===== src/rtl/mc_ctrl_seq_pkg.sv =====
// Shared types and constants for the mc_ctrl_seq control sequencer.
// Holds the one-hot state ring, instruction classes, opcode map and pc_sel codes.
package mc_ctrl_seq_pkg;

  localparam int NSTATE_RING = 5;

  typedef enum logic [NSTATE_RING-1:0] {
    ST_IF  = 5'b00001,
    ST_ID  = 5'b00010,
    ST_EX  = 5'b00100,
    ST_MEM = 5'b01000,
    ST_WB  = 5'b10000
  } state_e;

  typedef enum logic [3:0] {
    CL_R     = 4'd0,
    CL_I     = 4'd1,
    CL_L     = 4'd2,
    CL_S     = 4'd3,
    CL_B     = 4'd4,
    CL_JAL   = 4'd5,
    CL_JALR  = 4'd6,
    CL_LUI   = 4'd7,
    CL_AUIPC = 4'd8,
    CL_MD    = 4'd9,
    CL_ILL   = 4'd10
  } class_e;

  localparam logic [6:0] OP_R     = 7'b0110011;
  localparam logic [6:0] OP_I     = 7'b0010011;
  localparam logic [6:0] OP_L     = 7'b0000011;
  localparam logic [6:0] OP_S     = 7'b0100011;
  localparam logic [6:0] OP_B     = 7'b1100011;
  localparam logic [6:0] OP_JAL   = 7'b1101111;
  localparam logic [6:0] OP_JALR  = 7'b1100111;
  localparam logic [6:0] OP_LUI   = 7'b0110111;
  localparam logic [6:0] OP_AUIPC = 7'b0010111;

  localparam logic [1:0] PC_SEQ = 2'b00;
  localparam logic [1:0] PC_REL = 2'b01;
  localparam logic [1:0] PC_REG = 2'b10;

  function automatic logic writes_rd(class_e c);
    case (c)
      CL_S, CL_B, CL_ILL: return 1'b0;
      default:            return 1'b1;
    endcase
  endfunction

endpackage


===== src/rtl/mc_ctrl_seq_if.sv =====
// Handshake/strobe bundle between mc_ctrl_seq and the datapath.
// md_start/md_done exist only when MULDIV_EN is defined.
interface mc_ctrl_seq_if #(parameter int NSTATE = 5);
  logic              hold;
  logic              flush;
  logic [31:0]       inst;
  logic              jc;
  logic              mem_ready;
  logic [NSTATE-1:0] state;
  logic              imem_req;
  logic              inst_latch;
  logic              dmem_rd;
  logic              dmem_wr;
  logic              reg_wen;
  logic [1:0]        pc_sel;
  logic              retire;
  logic              illegal;
  logic              timeout;
`ifdef MULDIV_EN
  logic              md_start;
  logic              md_done;

  modport master (input hold, flush, inst, jc, mem_ready, md_done,
                  output state, imem_req, inst_latch, dmem_rd, dmem_wr, reg_wen,
                         pc_sel, retire, illegal, timeout, md_start);
  modport slave  (output hold, flush, inst, jc, mem_ready, md_done,
                  input state, imem_req, inst_latch, dmem_rd, dmem_wr, reg_wen,
                        pc_sel, retire, illegal, timeout, md_start);
`else
  modport master (input hold, flush, inst, jc, mem_ready,
                  output state, imem_req, inst_latch, dmem_rd, dmem_wr, reg_wen,
                         pc_sel, retire, illegal, timeout);
  modport slave  (output hold, flush, inst, jc, mem_ready,
                  input state, imem_req, inst_latch, dmem_rd, dmem_wr, reg_wen,
                        pc_sel, retire, illegal, timeout);
`endif
endinterface


===== src/rtl/mc_ctrl_seq_decode.sv =====
// Combinational instruction classifier for the sequencer (opcode/funct3/funct7 only).
// With MULDIV_EN defined, OP encodings with funct7=0000001 classify as MD, otherwise illegal.
module mc_ctrl_seq_decode
  import mc_ctrl_seq_pkg::*;
(
  input  logic [6:0] opcode_i,
  input  logic [2:0] funct3_i,
  input  logic [6:0] funct7_i,
  output class_e     class_o
);

  always_comb begin
    class_o = CL_ILL;
    case (opcode_i)
      OP_R: begin
        if (funct7_i == 7'b0000000 || funct7_i == 7'b0100000) class_o = CL_R;
`ifdef MULDIV_EN
        else if (funct7_i == 7'b0000001) class_o = CL_MD;
`endif
      end
      OP_I:     class_o = CL_I;
      OP_L:     if (funct3_i != 3'b011 && funct3_i[2:1] != 2'b11) class_o = CL_L;
      OP_S:     if (funct3_i[2] == 1'b0 && funct3_i != 3'b011) class_o = CL_S;
      OP_B:     if (funct3_i[2:1] != 2'b01) class_o = CL_B;
      OP_JAL:   class_o = CL_JAL;
      OP_JALR:  if (funct3_i == 3'b000) class_o = CL_JALR;
      OP_LUI:   class_o = CL_LUI;
      OP_AUIPC: class_o = CL_AUIPC;
      default:  class_o = CL_ILL;
    endcase
  end

endmodule


===== src/rtl/mc_ctrl_seq.sv =====
// One-hot IF/ID/EX/MEM/WB control sequencer with memory wait counter and timeout.
// Optional multiply/divide wait in EX is built when MULDIV_EN is defined.
//
// state | meaning
// IF    | fetch request until mem_ready, then latch IR
// ID    | classify inst, illegal opcodes return to IF
// EX    | resolve branch taken; MD ops wait for md_done
// MEM   | load/store request until mem_ready
// WB    | register write, pc select, retire
module mc_ctrl_seq
  import mc_ctrl_seq_pkg::*;
#(
  parameter int TO_W   = 4,
  parameter int NSTATE = 5
) (
  input  logic          clk,
  input  logic          rstn,
  mc_ctrl_seq_if.master ctrl_io
);

  localparam logic [TO_W-1:0] CNT_LAST = TO_W'((2 ** TO_W) - 2);

  state_e          state_q, state_d;
  logic [TO_W-1:0] cnt_q, cnt_d;
  logic            taken_q, taken_d;
  class_e          class_q, class_d;
  class_e          dec_class;

  logic go, wait_rdy, md_wait, in_wait, expire;
  logic imem_req, inst_latch, dmem_rd, dmem_wr, reg_wen, retire, illegal;
  logic [1:0] pc_sel;

  mc_ctrl_seq_decode u_decode (
    .opcode_i (ctrl_io.inst[6:0]),
    .funct3_i (ctrl_io.inst[14:12]),
    .funct7_i (ctrl_io.inst[31:25]),
    .class_o  (dec_class)
  );

  // IF, MEM and an MD op in EX share the wait counter; the ready source differs.
`ifdef MULDIV_EN
  assign md_wait  = (state_q == ST_EX) && (class_q == CL_MD);
  assign wait_rdy = (state_q == ST_EX) ? ctrl_io.md_done : ctrl_io.mem_ready;
`else
  assign md_wait  = 1'b0;
  assign wait_rdy = ctrl_io.mem_ready;
`endif

  assign go      = !ctrl_io.hold && !ctrl_io.flush;
  assign in_wait = (state_q == ST_IF) || (state_q == ST_MEM) || md_wait;
  assign expire  = in_wait && go && !wait_rdy && (cnt_q == CNT_LAST);

  always_ff @(posedge clk or negedge rstn) begin
    if (!rstn) begin
      state_q <= ST_IF;
      cnt_q   <= '0;
      taken_q <= 1'b0;
      class_q <= CL_R;
    end else begin
      state_q <= state_d;
      cnt_q   <= cnt_d;
      taken_q <= taken_d;
      class_q <= class_d;
    end
  end

  always_comb begin
    state_d    = state_q;
    cnt_d      = cnt_q;
    taken_d    = taken_q;
    class_d    = class_q;
    imem_req   = 1'b0;
    inst_latch = 1'b0;
    dmem_rd    = 1'b0;
    dmem_wr    = 1'b0;
    reg_wen    = 1'b0;
    retire     = 1'b0;
    illegal    = 1'b0;
    pc_sel     = PC_SEQ;

    if (ctrl_io.flush) begin
      state_d = ST_IF;
      cnt_d   = '0;
    end else if (!ctrl_io.hold) begin
      if (in_wait) begin
        if (wait_rdy) begin
          state_d = (state_q == ST_IF) ? ST_ID : ST_WB;
          cnt_d   = '0;
        end else if (cnt_q == CNT_LAST) begin
          state_d = ST_IF;
          cnt_d   = '0;
        end else begin
          cnt_d = cnt_q + 1'b1;
        end
      end else begin
        case (state_q)
          ST_ID: begin
            class_d = dec_class;
            state_d = (dec_class == CL_ILL) ? ST_IF : ST_EX;
          end
          ST_EX:   state_d = (class_q == CL_L || class_q == CL_S) ? ST_MEM : ST_WB;
          default: state_d = ST_IF;
        endcase
      end
      if (state_q == ST_EX)
        taken_d = ((class_q == CL_B) && ctrl_io.jc) || (class_q == CL_JAL);
    end

    // Requests drop only on hold; one-cycle strobes also drop on flush.
    imem_req   = (state_q == ST_IF) && !ctrl_io.hold;
    inst_latch = (state_q == ST_IF) && ctrl_io.mem_ready && go;
    dmem_rd    = (state_q == ST_MEM) && (class_q == CL_L) && !ctrl_io.hold;
    dmem_wr    = (state_q == ST_MEM) && (class_q == CL_S) && !ctrl_io.hold;
    illegal    = (state_q == ST_ID) && (dec_class == CL_ILL) && go;
    if ((state_q == ST_WB) && go) begin
      retire  = 1'b1;
      reg_wen = writes_rd(class_q);
      if (class_q == CL_JALR) pc_sel = PC_REG;
      else if (taken_q)       pc_sel = PC_REL;
    end
  end

  assign ctrl_io.state      = NSTATE'(state_q);
  assign ctrl_io.imem_req   = imem_req;
  assign ctrl_io.inst_latch = inst_latch;
  assign ctrl_io.dmem_rd    = dmem_rd;
  assign ctrl_io.dmem_wr    = dmem_wr;
  assign ctrl_io.reg_wen    = reg_wen;
  assign ctrl_io.pc_sel     = pc_sel;
  assign ctrl_io.retire     = retire;
  assign ctrl_io.illegal    = illegal;
  assign ctrl_io.timeout    = expire;
`ifdef MULDIV_EN
  assign ctrl_io.md_start   = md_wait && (cnt_q == '0) && !ctrl_io.hold;
`endif

endmodule

===== src/flat_wrapper.sv =====
// flat-port wrapper written by rule: the top's interface ports become plain ports
module mc_ctrl_seq_flat import mc_ctrl_seq_pkg::*;
#(
  parameter int TO_W   = 4,
  parameter int NSTATE = 5
)
  (clk, rstn, ctrl_io_hold, ctrl_io_flush, ctrl_io_inst, ctrl_io_jc, ctrl_io_mem_ready, ctrl_io_state, ctrl_io_imem_req, ctrl_io_inst_latch, ctrl_io_dmem_rd, ctrl_io_dmem_wr, ctrl_io_reg_wen, ctrl_io_pc_sel, ctrl_io_retire, ctrl_io_illegal, ctrl_io_timeout);
  mc_ctrl_seq_if #(.NSTATE(NSTATE)) ctrl_io_i ();
  input  logic clk;
  input  logic rstn;
  input wire logic [$bits(ctrl_io_i.hold)-1:0] ctrl_io_hold;
  input wire logic [$bits(ctrl_io_i.flush)-1:0] ctrl_io_flush;
  input wire logic [$bits(ctrl_io_i.inst)-1:0] ctrl_io_inst;
  input wire logic [$bits(ctrl_io_i.jc)-1:0] ctrl_io_jc;
  input wire logic [$bits(ctrl_io_i.mem_ready)-1:0] ctrl_io_mem_ready;
  output wire logic [$bits(ctrl_io_i.state)-1:0] ctrl_io_state;
  output wire logic [$bits(ctrl_io_i.imem_req)-1:0] ctrl_io_imem_req;
  output wire logic [$bits(ctrl_io_i.inst_latch)-1:0] ctrl_io_inst_latch;
  output wire logic [$bits(ctrl_io_i.dmem_rd)-1:0] ctrl_io_dmem_rd;
  output wire logic [$bits(ctrl_io_i.dmem_wr)-1:0] ctrl_io_dmem_wr;
  output wire logic [$bits(ctrl_io_i.reg_wen)-1:0] ctrl_io_reg_wen;
  output wire logic [$bits(ctrl_io_i.pc_sel)-1:0] ctrl_io_pc_sel;
  output wire logic [$bits(ctrl_io_i.retire)-1:0] ctrl_io_retire;
  output wire logic [$bits(ctrl_io_i.illegal)-1:0] ctrl_io_illegal;
  output wire logic [$bits(ctrl_io_i.timeout)-1:0] ctrl_io_timeout;
  assign ctrl_io_i.hold = ctrl_io_hold;
  assign ctrl_io_i.flush = ctrl_io_flush;
  assign ctrl_io_i.inst = ctrl_io_inst;
  assign ctrl_io_i.jc = ctrl_io_jc;
  assign ctrl_io_i.mem_ready = ctrl_io_mem_ready;
  assign ctrl_io_state = ctrl_io_i.state;
  assign ctrl_io_imem_req = ctrl_io_i.imem_req;
  assign ctrl_io_inst_latch = ctrl_io_i.inst_latch;
  assign ctrl_io_dmem_rd = ctrl_io_i.dmem_rd;
  assign ctrl_io_dmem_wr = ctrl_io_i.dmem_wr;
  assign ctrl_io_reg_wen = ctrl_io_i.reg_wen;
  assign ctrl_io_pc_sel = ctrl_io_i.pc_sel;
  assign ctrl_io_retire = ctrl_io_i.retire;
  assign ctrl_io_illegal = ctrl_io_i.illegal;
  assign ctrl_io_timeout = ctrl_io_i.timeout;
  mc_ctrl_seq #(.TO_W(TO_W), .NSTATE(NSTATE)) u_core (.clk(clk), .rstn(rstn), .ctrl_io(ctrl_io_i));
endmodule

===== config.mk =====
export PLATFORM = ihp-sg13g2
export DESIGN_NAME = mc_ctrl_seq_flat
export DESIGN_NICKNAME = d
export VERILOG_FILES = /design/src/rtl/mc_ctrl_seq_pkg.sv /design/src/rtl/mc_ctrl_seq_if.sv /design/src/rtl/mc_ctrl_seq_decode.sv /design/src/rtl/mc_ctrl_seq.sv /design/src/flat_wrapper.sv
export SDC_FILE = /design/constraint.sdc
export NUM_CORES = 1
export LEC_CHECK = 0
export ABC_AREA = 1
export BUFFER_PORTS_ARGS = -buffer_cell sg13g2_buf_4
export CAP_MARGIN = 20
export CORE_ASPECT_RATIO = 1.25
export CORE_MARGIN = 20
export CORE_UTILIZATION = 36
export CTS_CLUSTER_DIAMETER = 60
export CTS_CLUSTER_SIZE = 5
export DETAILED_ROUTE_END_ITERATION = 8
export GPL_ROUTABILITY_DRIVEN = 0
export MAX_ROUTING_LAYER = Metal4
export SLEW_MARGIN = 20
export SYNTH_ARGS = -nofsm -noshare
export SYNTH_HDL_FRONTEND = slang
export SYNTH_SLANG_ARGS = --single-unit

===== constraint.sdc =====
create_clock -name clk -period 1.35 [get_ports clk]
set_input_delay 0.27 -clock clk [delete_from_list [all_inputs] [get_ports clk]]
set_output_delay 0.27 -clock clk [all_outputs]
set_load 0.01 [all_outputs]

==> run_results.csv, run 1 <==
group,metric,value,unit
logic_synthesis,synth_fp_nets,214,
drt,vias_per_cell,5.174,
logic_synthesis,synth.area.mux_share,0,%
logic_synthesis,yosys_warnings,1,
floorplanning,core,5296,um^2
global_routing,antenna_found_initial,0,
floorplanning,pin_count,53,
drt,drtPass1Iterations,4,
global_routing,grt_pass1_wl,7704,um
sta,fmax,730.7,MHz
place,hpwl,3987,um
critical_path,criticalPathCategory,"reg -> out",
outcome,violations,"negative setup slack",
sta,tightest_slew,0.2364,ns
clock_network,clk_root_buffer_cell,"buf_4",
flow_run,cap_violations,0,
clock_network,hold_buffers,0,
outcome,status,"finished, violations left",
cells_and_area,area.growth.synth_to_final,47.99,%
critical_path,cp_max_fo,3,
sta,min_period_over_period,101.4,%
sta,drv_fanout,0,
clock_network,cts_tree,"built",
logic_synthesis,ys_seq_elements,14,
drt,drc,0,
sta,setup_violations,4,
global_routing,grt_pass1_vias,1310,
floorplanning,nWellTaps,0,
logic_synthesis,synth_compound_area_share,8.947,%
clock_network,numClockSinks,14,
place,io_buffer_count,36,
cells_and_area,final_common_cell,"buf_4",
critical_path,cp-start-kind,"flop",
drt,vias,1309,
logic_synthesis,yosys.area_share.simple,48.17,%
power,vdd_drop_max,6.026,mV
min_path,min_path_type,"in -> async",
cells_and_area,fillers,307,
place,dp_cells,234,
floorplanning,die_x,107.1,um
logic_synthesis,synth_comb_area_leader,"simple AND/OR/NAND/NOR gates",
cells_and_area,finish.utilization,56.63,%
logic_synthesis,ys_seq_area_share,33.84,%
critical_path,worstSetupEndpointType,"output pin",
drt,avgRoutedWirePerCell,19.36,um
critical_path,worst_ep_required_time,1.08,ns
cells_and_area,diodes,0,
sta,fin_tns_setup,-0.04642,ns
cells_and_area,final_nets,293,
clock_network,cts.clk_slew.worst_paths,0.05,ns
sta,slew-limit-headroom,90.57,%
clock_network,cts.path.max_buffers,2,
critical_path,critical_path_arrival,1.10,ns
logic_synthesis,avgSynthCellArea,11.52,um^2
cells_and_area,layout_common_cells,"37 x buf_4, 35 x buf_1, 27 x nor2_1",
floorplanning,die-area,13270,um^2
global_routing,overflow,0,
floorplanning,rows,21,
logic_synthesis,synthCells,176,
critical_path,crit_start,"u_core.ctrl_io.state[2]",
sta,rsz0062_at_grt,"true",
sta,slew_viol_final,0,
logic_synthesis,synth_area,2027,um^2
clock_network,htree_levels,1,
sta,finClkSkew,0.0005419,ns
cells_and_area,drive_above_1_share,33.20,%
drt,drt_first_iter_violations,66,
sta,final.min_clock_period,1.368,ns
cells_and_area,instances_no_fill,253,
power,p_leak,162.9,nW
sta,setup_slack,-0.01848,ns
sta,hold_violations,0,
power,totalPowerFinal,1.134,mW
clock_network,numCtsBuffers,3,
global_routing,grt_usage,7.148,%
clock_network,clk_latency,0.17,ns
sta,whs,0.2890,ns
critical_path,rr_startpoint,"u_core.ctrl_io.state[2]",
global_routing,grt_start_max_net_pins,8,
drt,final_antenna_net_count,0,
power,power.density,378.0,nW/um^2
drt,finalWirelength,4898,um
logic_synthesis,synth_cell_types,23,
logic_synthesis,synthXorXnorAreaFrac,0,%
floorplanning,die_height,123.9,um
floorplanning,start_util,38.27,%
==> worst max-delay path: stages, from the launching register on <==
cell      delay (ns)
dfrbpq_2        0.19
nor2_2          0.06
inv_2           0.04
nor2_2          0.07
nand3_1         0.20
buf_1           0.12
buf_1           0.07
nor2_2          0.07
buf_4           0.11
==> path summary, 6_finish.rpt <==
| kind | endpoint | slack [ns] | cells past startpoint |
|---|---|---|---|
| worst min-delay path | u_core.cnt_q[0] | 0.29 | 1 |
| max in group asynchronous | u_core.ctrl_io.state[3] | 0.84 | 2 |
| worst max register to register | u_core.ctrl_io.state[3] | 0.06 | 10 |
| min in group clk | u_core.taken_q | 0.31 | 2 |
| worst max-delay path | ctrl_io_imem_req | -0.02 | 8 |
| worst min register to register | u_core.taken_q | 0.31 | 2 |
==> layout make-up <==
cell class | instances | area, um^2 | area share, %
inverter | 32 | 192.3 | 6.413
multi-input combinational | 130 | 1234 | 41.14
sequential | 14 | 693.1 | 23.11
timing repair buffer | 74 | 836.4 | 27.89
clock buffer | 3 | 43.55 | 1.452
==> report_power, final <==
| group | switching (mW) | total, mW | internal (mW) |
|---|---|---|---|
| clock network | 0.0829 | 0.165 | 0.0820 |
| registers | 0.0384 | 0.696 | 0.658 |
| logic | 0.147 | 0.272 | 0.125 |
==> per-stage QoR <==
stage                     setup WS [ns]  cell area [um^2]
after CTS                      -0.01330              2878
after global routing            -0.1133              2999
after global placement         -0.02672              2709
after detailed placement       -0.02717              2709
after floorplan                 0.08885              2027
final                          -0.01848              2999
==> kinds of logic after synthesis <==
kind of cell | count (synthesis)
AOI/OAI and AO/OA | 19
buffers and inverters | 32
DFF | 14
and+or+nand+nor | 111
==> Yosys cell counts <==
library cell / n / share of area [%]
nand4_1: 1 / 0.54
or2_1: 1 / 0.45
and3_1: 1 / 0.63
a21oi_1: 9 / 4.0
nand3b_1: 1 / 0.63
nand2b_1: 5 / 2.2
and2_1: 1 / 0.45
o21ai_1: 6 / 2.7
inv_4: 1 / 0.54
nor2_1: 33 / 12
nor3_2: 5 / 4.0
nand3_1: 6 / 2.7
inv_2: 2 / 0.72
inv_1: 29 / 7.8
a21o_1: 1 / 0.63
nor4_1: 3 / 1.6
dfrbpq_1: 14 / 34
nor2b_1: 7 / 3.1
nor2_2: 4 / 2.1
nor3_1: 11 / 4.9
nand2_2: 8 / 4.3
nand2_1: 24 / 8.6
a22oi_1: 3 / 1.6
==> per-layer routing <==
layer	routed length, um	vias to the layer above	global-route usage (%)
Metal1	-	723	-
Metal2	2785	560	13.96
Metal3	1926	26	7.248
Metal4	186	0	0.2131
Metal5	0	-	-
==> sequential cells by signal, indices dropped and copies added (netlist names) <==
name,count
u_core.taken_q,1
u_core.class_q,4
u_core.cnt_q,4
u_core.ctrl_io.state,5
==> what timing repair did <==
action	CTS	global route
gates resized for setup	8	19
setup buffers	12	5
gates cloned	0	0
endpoints found under the setup margin	6	8
pin swaps	3	7
No activity file was read; power rests on OpenSTA's default activity.
==> run 2: changes to the inputs <==
--- a/config.mk
+++ b/config.mk
@@ -5,7 +5,6 @@
 export SDC_FILE = /design/constraint.sdc
 export NUM_CORES = 1
 export LEC_CHECK = 0
-export ABC_AREA = 1
 export BUFFER_PORTS_ARGS = -buffer_cell sg13g2_buf_4
 export CAP_MARGIN = 20
 export CORE_ASPECT_RATIO = 1.25
@@ -16,6 +15,7 @@
 export DETAILED_ROUTE_END_ITERATION = 8
 export GPL_ROUTABILITY_DRIVEN = 0
 export MAX_ROUTING_LAYER = Metal4
+export SETUP_SLACK_MARGIN = 0.15
 export SLEW_MARGIN = 20
 export SYNTH_ARGS = -nofsm -noshare
 export SYNTH_HDL_FRONTEND = slang
==> run 2 against run 1 <==
  * The run still ends with negative setup slack unresolved
  * Routed wire length rose by 18%
  * Sequential share of layout area down 2.9 points
  * Via count rose by 16%
  * Cell area up 15%
  * Fmax down 12%
  * Highest routed layer unchanged
==> run_results.csv, run 2 <==
group,metric,value,unit
logic_synthesis,avgSynthCellArea,13.37,um^2
logic_synthesis,ys.flop_type,"dfrbpq_1",
clock_network,numClockSinks,14,
logic_synthesis,yosys-top-cells-count,"15 x o21ai_1, 14 x dfrbpq_1, 14 x nor2_1",
place,hpwl,4126,um
logic_synthesis,yosys_warnings,1,
cells_and_area,drive_above_1_share,33.20,%
floorplanning,core,5182,um^2
clock_network,htree_levels,1,
floorplanning,die-area,12950,um^2
critical_path,cp_max_fo,3,
logic_synthesis,synth_top_area_share,35.13,%
critical_path,cp-start-kind,"input pin",
logic_synthesis,synth_fp_nets,184,
drt,drc,0,
cells_and_area,diodes,0,
power,totalPowerFinal,1.112,mW
critical_path,worstSetupEndpointType,"output pin",
logic_synthesis,synth_comb_area_leader,"simple AND/OR/NAND/NOR gates",
flow_run,cap_violations,0,
critical_path,critical_path_arrival,1.29,ns
power,vdd_drop_max,2.509,mV
floorplanning,rows,21,
clock_network,numCtsBuffers,3,
cells_and_area,layout_common_cells,"56 x buf_1, 33 x buf_4, 15 x o21ai_1",
sta,min_period_over_period,115.2,%
global_routing,grt_pass1_vias,1381,
critical_path,rr_endpoint,"u_core.ctrl_io.state[2]",
clock_network,clk_latency,0.18,ns
cells_and_area,regArea,694.9,um^2
logic_synthesis,yosys.area_share.simple,39.87,%
logic_synthesis,ys_seq_elements,14,
logic_synthesis,ys_seq_area_share,35.13,%
logic_synthesis,ys_top_cells_by_area,"dfrbpq_1 35%, o21ai_1 7.0%, nor3_1 6.0%, nor2_1 5.2%, nand3b_1 5.2%",
critical_path,cp_top_family,"simple AND/OR/NAND/NOR gates",
logic_synthesis,synthCells,146,
logic_synthesis,synth_most_common_cell,"o21ai_1",
sta,fmax,642.9,MHz
logic_synthesis,synth_compound_area_share,17.37,%
sta,whs,0.3009,ns
global_routing,antenna_found_initial,0,
outcome,status,"finished, violations left",
drt,drtPass1Iterations,4,
cells_and_area,instances_no_fill,253,
clock_network,cts_tree,"built",
power,power.density,323.2,nW/um^2
cells_and_area,largest_reg_flops,5,
logic_synthesis,yosys.area.top_type,"dfrbpq_1",
cells_and_area,final_nets,293,
critical_path,critPathBufInv,2,
sta,hold_violations,0,
critical_path,worstPathCellList,"buf_16 > nand3b_1 > nor4_2 > and4_1 > nor4_2 > o21ai_1 > nor2b_2 > buf_8",
floorplanning,nWellTaps,0,
floorplanning,pin_count,53,
logic_synthesis,synth_cell_types,27,
drt,final_antenna_net_count,0,
clock_network,clk_root_buffer_cell,"buf_4",
global_routing,grt_pass1_wl,8229,um
cells_and_area,multi_input_area,1330,um^2
critical_path,cp_common_cell,"nor4_2",
sta,final.min_clock_period,1.555,ns
place,dp_cells,219,
critical_path,r2r_slack,0.09,ns
outcome,violations,"negative setup slack",
min_path,min_path_type,"in -> async",
floorplanning,die_height,122.3,um
critical_path,worst_ep_required_time,1.08,ns
clock_network,cts.clk_slew.worst_paths,0.05,ns
power,p_leak,140.8,nW
sta,drv_fanout,0,
floorplanning,die_x,105.9,um
global_routing,grt_start_max_net_pins,9,
sta,fin_tns_setup,-0.2856,ns
global_routing,grt_usage,8.069,%
sta,setup_slack,-0.2055,ns
critical_path,cpMaxStageDelayCell,"nor4_2",
critical_path,ff2ff_path_depth,10,
cells_and_area,fillers,255,
sta,slew_viol_final,0,
drt,drt_first_iter_violations,105,
sta,tightest_slew,0.2359,ns
sta,finClkSkew,0.002487,ns
sta,setup_violations,4,
sta,slew-limit-headroom,90.59,%
critical_path,rr_startpoint,"u_core.ctrl_io.state[0]",
drt,avgRoutedWirePerCell,22.83,um
cells_and_area,final_common_cell,"buf_1",
logic_synthesis,synth.area.mux_share,1.859,%
global_routing,overflow,0,
drt,vias_per_cell,5.988,
critical_path,criticalPathCategory,"in -> out",
drt,vias,1515,
cells_and_area,area.growth.synth_to_final,76.21,%
logic_synthesis,synthXorXnorAreaFrac,1.487,%
sta,rsz0062_at_grt,"true",
drt,finalWirelength,5777,um
place,io_buffer_count,36,
logic_synthesis,synth_area,1952,um^2
floorplanning,start_util,37.68,%
cells_and_area,final_area,3440,um^2
place,placed_area,2774,um^2
clock_network,cts.path.max_buffers,2,
critical_path,slowest_delay,0.19,ns
-- run 2: cell count changes in the layout (fill, tap and decap cells not counted), moves of 4 or more --
cell / before / now
o21ai_1: 6 / 15
inv_2: 7 / 1
buf_1: 35 / 56
nor2_2: 10 / 6
buf_4: 37 / 33
inv_1: 24 / 10
buf_16: 0 / 4
nand3b_1: 1 / 8
nand2_2: 10 / 2
buf_8: 3 / 9
nor4_2: 3 / 7
buf_2: 2 / 7
nand2_1: 22 / 7
nor2_1: 27 / 8
-- run 2: repair_timing --
action | 4_1_cts | 5_1_grt
resized for setup | 22 | 32
setup endpoints to repair | 13 | 23
setup buffers | 7 | 24
hold buffers | 0 | 0
pin swaps | 7 | 25
-- run 2: power breakdown --
group | internal, mW | switching, mW
clock network | 0.0822 | 0.0874
registers | 0.602 | 0.0342
logic | 0.169 | 0.137
-- run 2: how the worst max path moves through the flow --
stage	start	to	slack [ns]	cells past startpoint
4_1_cts	ctrl_io_inst[3]	ctrl_io_illegal	-0.21	8
3_5_place_dp	ctrl_io_inst[3]	ctrl_io_illegal	-0.20	8
2_1_floorplan	ctrl_io_inst[3]	ctrl_io_illegal	-0.03	6
5_1_grt	ctrl_io_inst[3]	ctrl_io_illegal	-0.28	8
6_report	ctrl_io_inst[3]	ctrl_io_illegal	-0.21	8
3_3_place_gp	ctrl_io_inst[3]	ctrl_io_illegal	-0.21	9
-- run 2: area by class of cell --
type | count | area share [%]
Clock buffer | 3 | 1.266
Inverter | 12 | 2.110
Multi-Input combinational cell | 118 | 38.66
Sequential cell | 14 | 20.20
Timing Repair Buffer | 106 | 37.76
-- run 2: kinds of logic after synthesis --
| logic type | Yosys count |
|---|---|
| AO/OA/AOI/OAI | 33 |
| multiplexers | 2 |
| buffers and inverters | 14 |
| XOR/XNOR | 2 |
| AND/OR/NAND/NOR | 81 |
| flip-flops | 14 |
-- run 2: layer usage --
layer   vias up  track usage (%)  routed length (um)
Metal2      690            16.18                3083
Metal5        -                -                   0
Metal3       64            8.041                2283
Metal1      761                -                   -
Metal4        0                0                 409
-- run 2: stage by stage --
stage               setup slack, ns  util, %
finish                      -0.2055    66.39
global route                -0.2835    66.39
CTS                         -0.2084    57.81
detailed placement          -0.2027    53.54
global placement            -0.2139    53.54
floorplan                  -0.02655        -
==> run 3: changes to the inputs <==
--- a/config.mk
+++ b/config.mk
@@ -15,7 +15,7 @@
 export DETAILED_ROUTE_END_ITERATION = 8
 export GPL_ROUTABILITY_DRIVEN = 0
 export MAX_ROUTING_LAYER = Metal4
-export SETUP_SLACK_MARGIN = 0.15
+export SETUP_SLACK_MARGIN = 0.5
 export SLEW_MARGIN = 20
 export SYNTH_ARGS = -nofsm -noshare
 export SYNTH_HDL_FRONTEND = slang
==> run 3 against run 2 <==
  * The run still ends with negative setup slack unresolved
  * Sequential cell count unchanged
  * Count of clock-buffer cells in the layout unchanged
  * Combinational power fell by 3%
  * Hold slack got worse by 0.025 ns
  * Power is 0.88% lower
  * Cell count increased by 4.0%
  * Clock power about the same
  * Critical endpoint unchanged
  * First-iteration DRC count down 23%
  * Sequential power is essentially flat
  * Highest routed layer unchanged
  * Sequential share of layout area about the same
==> run_results.csv, run 3 (synthesis gave the netlist of run 2 again) <==
group,metric,value,unit
outcome,status,"finished, violations left",
outcome,violations,"negative setup slack",
power,power.density,320.9,nW/um^2
sta,slew-limit-headroom,92.24,%
clock_network,clk_latency,0.18,ns
critical_path,worst_ep_required_time,1.08,ns
global_routing,grt_start_max_net_pins,8,
critical_path,slowest_delay,0.17,ns
drt,drt_first_iter_violations,81,
cells_and_area,drive_above_1_share,33.08,%
floorplanning,nWellTaps,0,
critical_path,criticalPathCategory,"in -> out",
drt,vias_per_cell,5.935,
place,hpwl,4089,um
sta,rsz0062_at_grt,"true",
clock_network,clk_root_buffer_cell,"buf_4",
sta,hold_violations,0,
critical_path,critical_path_arrival,1.24,ns
global_routing,antenna_found_initial,0,
cells_and_area,fillers,250,
clock_network,htree_levels,1,
cells_and_area,largest_reg_flops,5,
sta,whs,0.2758,ns
drt,top_layer_used,"Metal4",
floorplanning,core,5182,um^2
critical_path,cp_max_fo,4,
floorplanning,die-area,12950,um^2
cells_and_area,finish.utilization,66.28,%
floorplanning,die_height,122.3,um
drt,wl_metal4,451,um
power,totalPowerFinal,1.102,mW
drt,metal3_length,2348,um
sta,fin_tns_setup,-0.2616,ns
drt,final_antenna_net_count,0,
place,dp_cells,221,
critical_path,r2r_slack,0.09,ns
floorplanning,rows,21,
cells_and_area,instances_no_fill,263,
sta,min_period_over_period,111.6,%
sta,final.min_clock_period,1.506,ns
drt,vias,1561,
critical_path,cp_common_cell,"buf_4",
sta,setup_violations,4,
cells_and_area,layout_common_cells,"61 x buf_1, 32 x buf_4, 15 x o21ai_1",
drt,drtPass1Iterations,4,
place,post-place-ws,-0.2337,ns
global_routing,overflow,0,
drt,finalWirelength,5753,um
drt,drc,0,
global_routing,grt_usage,8.546,%
cells_and_area,final_common_cell,"buf_1",
sta,drv_fanout,0,
floorplanning,pin_count,53,
clock_network,cts.clk_slew.worst_paths,0.05,ns
sta,fmax,663.9,MHz
place,io_buffer_count,36,
clock_network,numCtsBuffers,3,
critical_path,cpMaxStageDelayCell,"and4_1",
critical_path,cp-start-kind,"input pin",
cells_and_area,area.growth.synth_to_final,75.93,%
cells_and_area,diodes,0,
global_routing,grt_pass1_wl,8791,um
critical_path,worstPathCellList,"buf_4 > nand3b_1 > buf_4 > nor4_2 > and4_1 > nor4_1 > o21ai_1 > nor2b_2 > buf_4",
min_path,min_path_type,"in -> async",
power,p_leak,140.7,nW
clock_network,cts.path.max_buffers,2,
sta,tightest_slew,0.1947,ns
place,placed_area,2840,um^2
drt,avgRoutedWirePerCell,21.87,um
power,vdd_drop_max,5.509,mV
critical_path,worstSetupEndpointType,"output pin",
floorplanning,start_util,37.68,%
sta,slew_viol_final,0,
sta,finClkSkew,0.002289,ns
clock_network,numClockSinks,14,
drt,wirelength_metal2,2954,um
clock_network,cts_tree,"built",
global_routing,grt_pass1_vias,1480,
flow_run,cap_violations,0,
cells_and_area,final_area,3435,um^2
sta,setup_slack,-0.1562,ns
cells_and_area,final_nets,303,
floorplanning,die_x,105.9,um
==> run 3: cell count changes in the layout (fill, tap and decap cells not counted), moves of 2 or more <==
cell | before | now
nor4_2 | 7 | 5
nor4_1 | 0 | 2
buf_1 | 56 | 61
buf_16 | 4 | 2
buf_2 | 7 | 14
==> run 3: metal layers <==
metal / up-vias / global-route usage (%)
Metal4: 0 / 0.3534
Metal5: - / -
Metal2: 708 / 17.08
Metal1: 779 / -
Metal3: 74 / 8.298
==> run 3: timing repair <==
item / CTS / global route
endpoints found under the setup margin: 25 / 27
pin swaps: 23 / 17
resized for setup: 24 / 12
gates cloned: 0 / 0
hold buffers: 0 / 0
setup buffers: 26 / 13
==> run 3: critical path: cells and delay by family <==
| family | cells | cell delay [ns] |
|---|---|---|
| AND/OR/NAND/NOR | 5 | 0.58 |
| buffers and inverters | 3 | 0.27 |
| AO/OA/AOI/OAI | 1 | 0.12 |
==> run 3: path summary, 6_finish.rpt <==
path / end / startpoint / cells past startpoint
worst max-delay path: ctrl_io_illegal / ctrl_io_inst[3] / 9
worst min register to register: u_core.cnt_q[3] / u_core.cnt_q[3] / 1
max in group asynchronous: u_core.cnt_q[3] / rstn / 2
worst min-delay path: u_core.ctrl_io.state[3] / rstn / 1
min in group clk: u_core.cnt_q[3] / u_core.cnt_q[3] / 1
worst max register to register: u_core.class_q[1] / u_core.ctrl_io.state[0] / 10
==> run 3: area by class of cell <==
cell class                 instances  area, um^2  share of cell area (%)
sequential                        14       694.9                   20.23
clock buffer                       3       43.55                   1.268
inverter                          12       68.95                   2.007
multi-input combinational        118        1310                   38.14
timing repair buffer             116        1317                   38.35
==> run 3: power breakdown <==
part / internal (mW) / switching, mW
logic: 0.156 / 0.140
registers: 0.602 / 0.0340
clock network: 0.0822 / 0.0877
total: 0.840 / 0.262
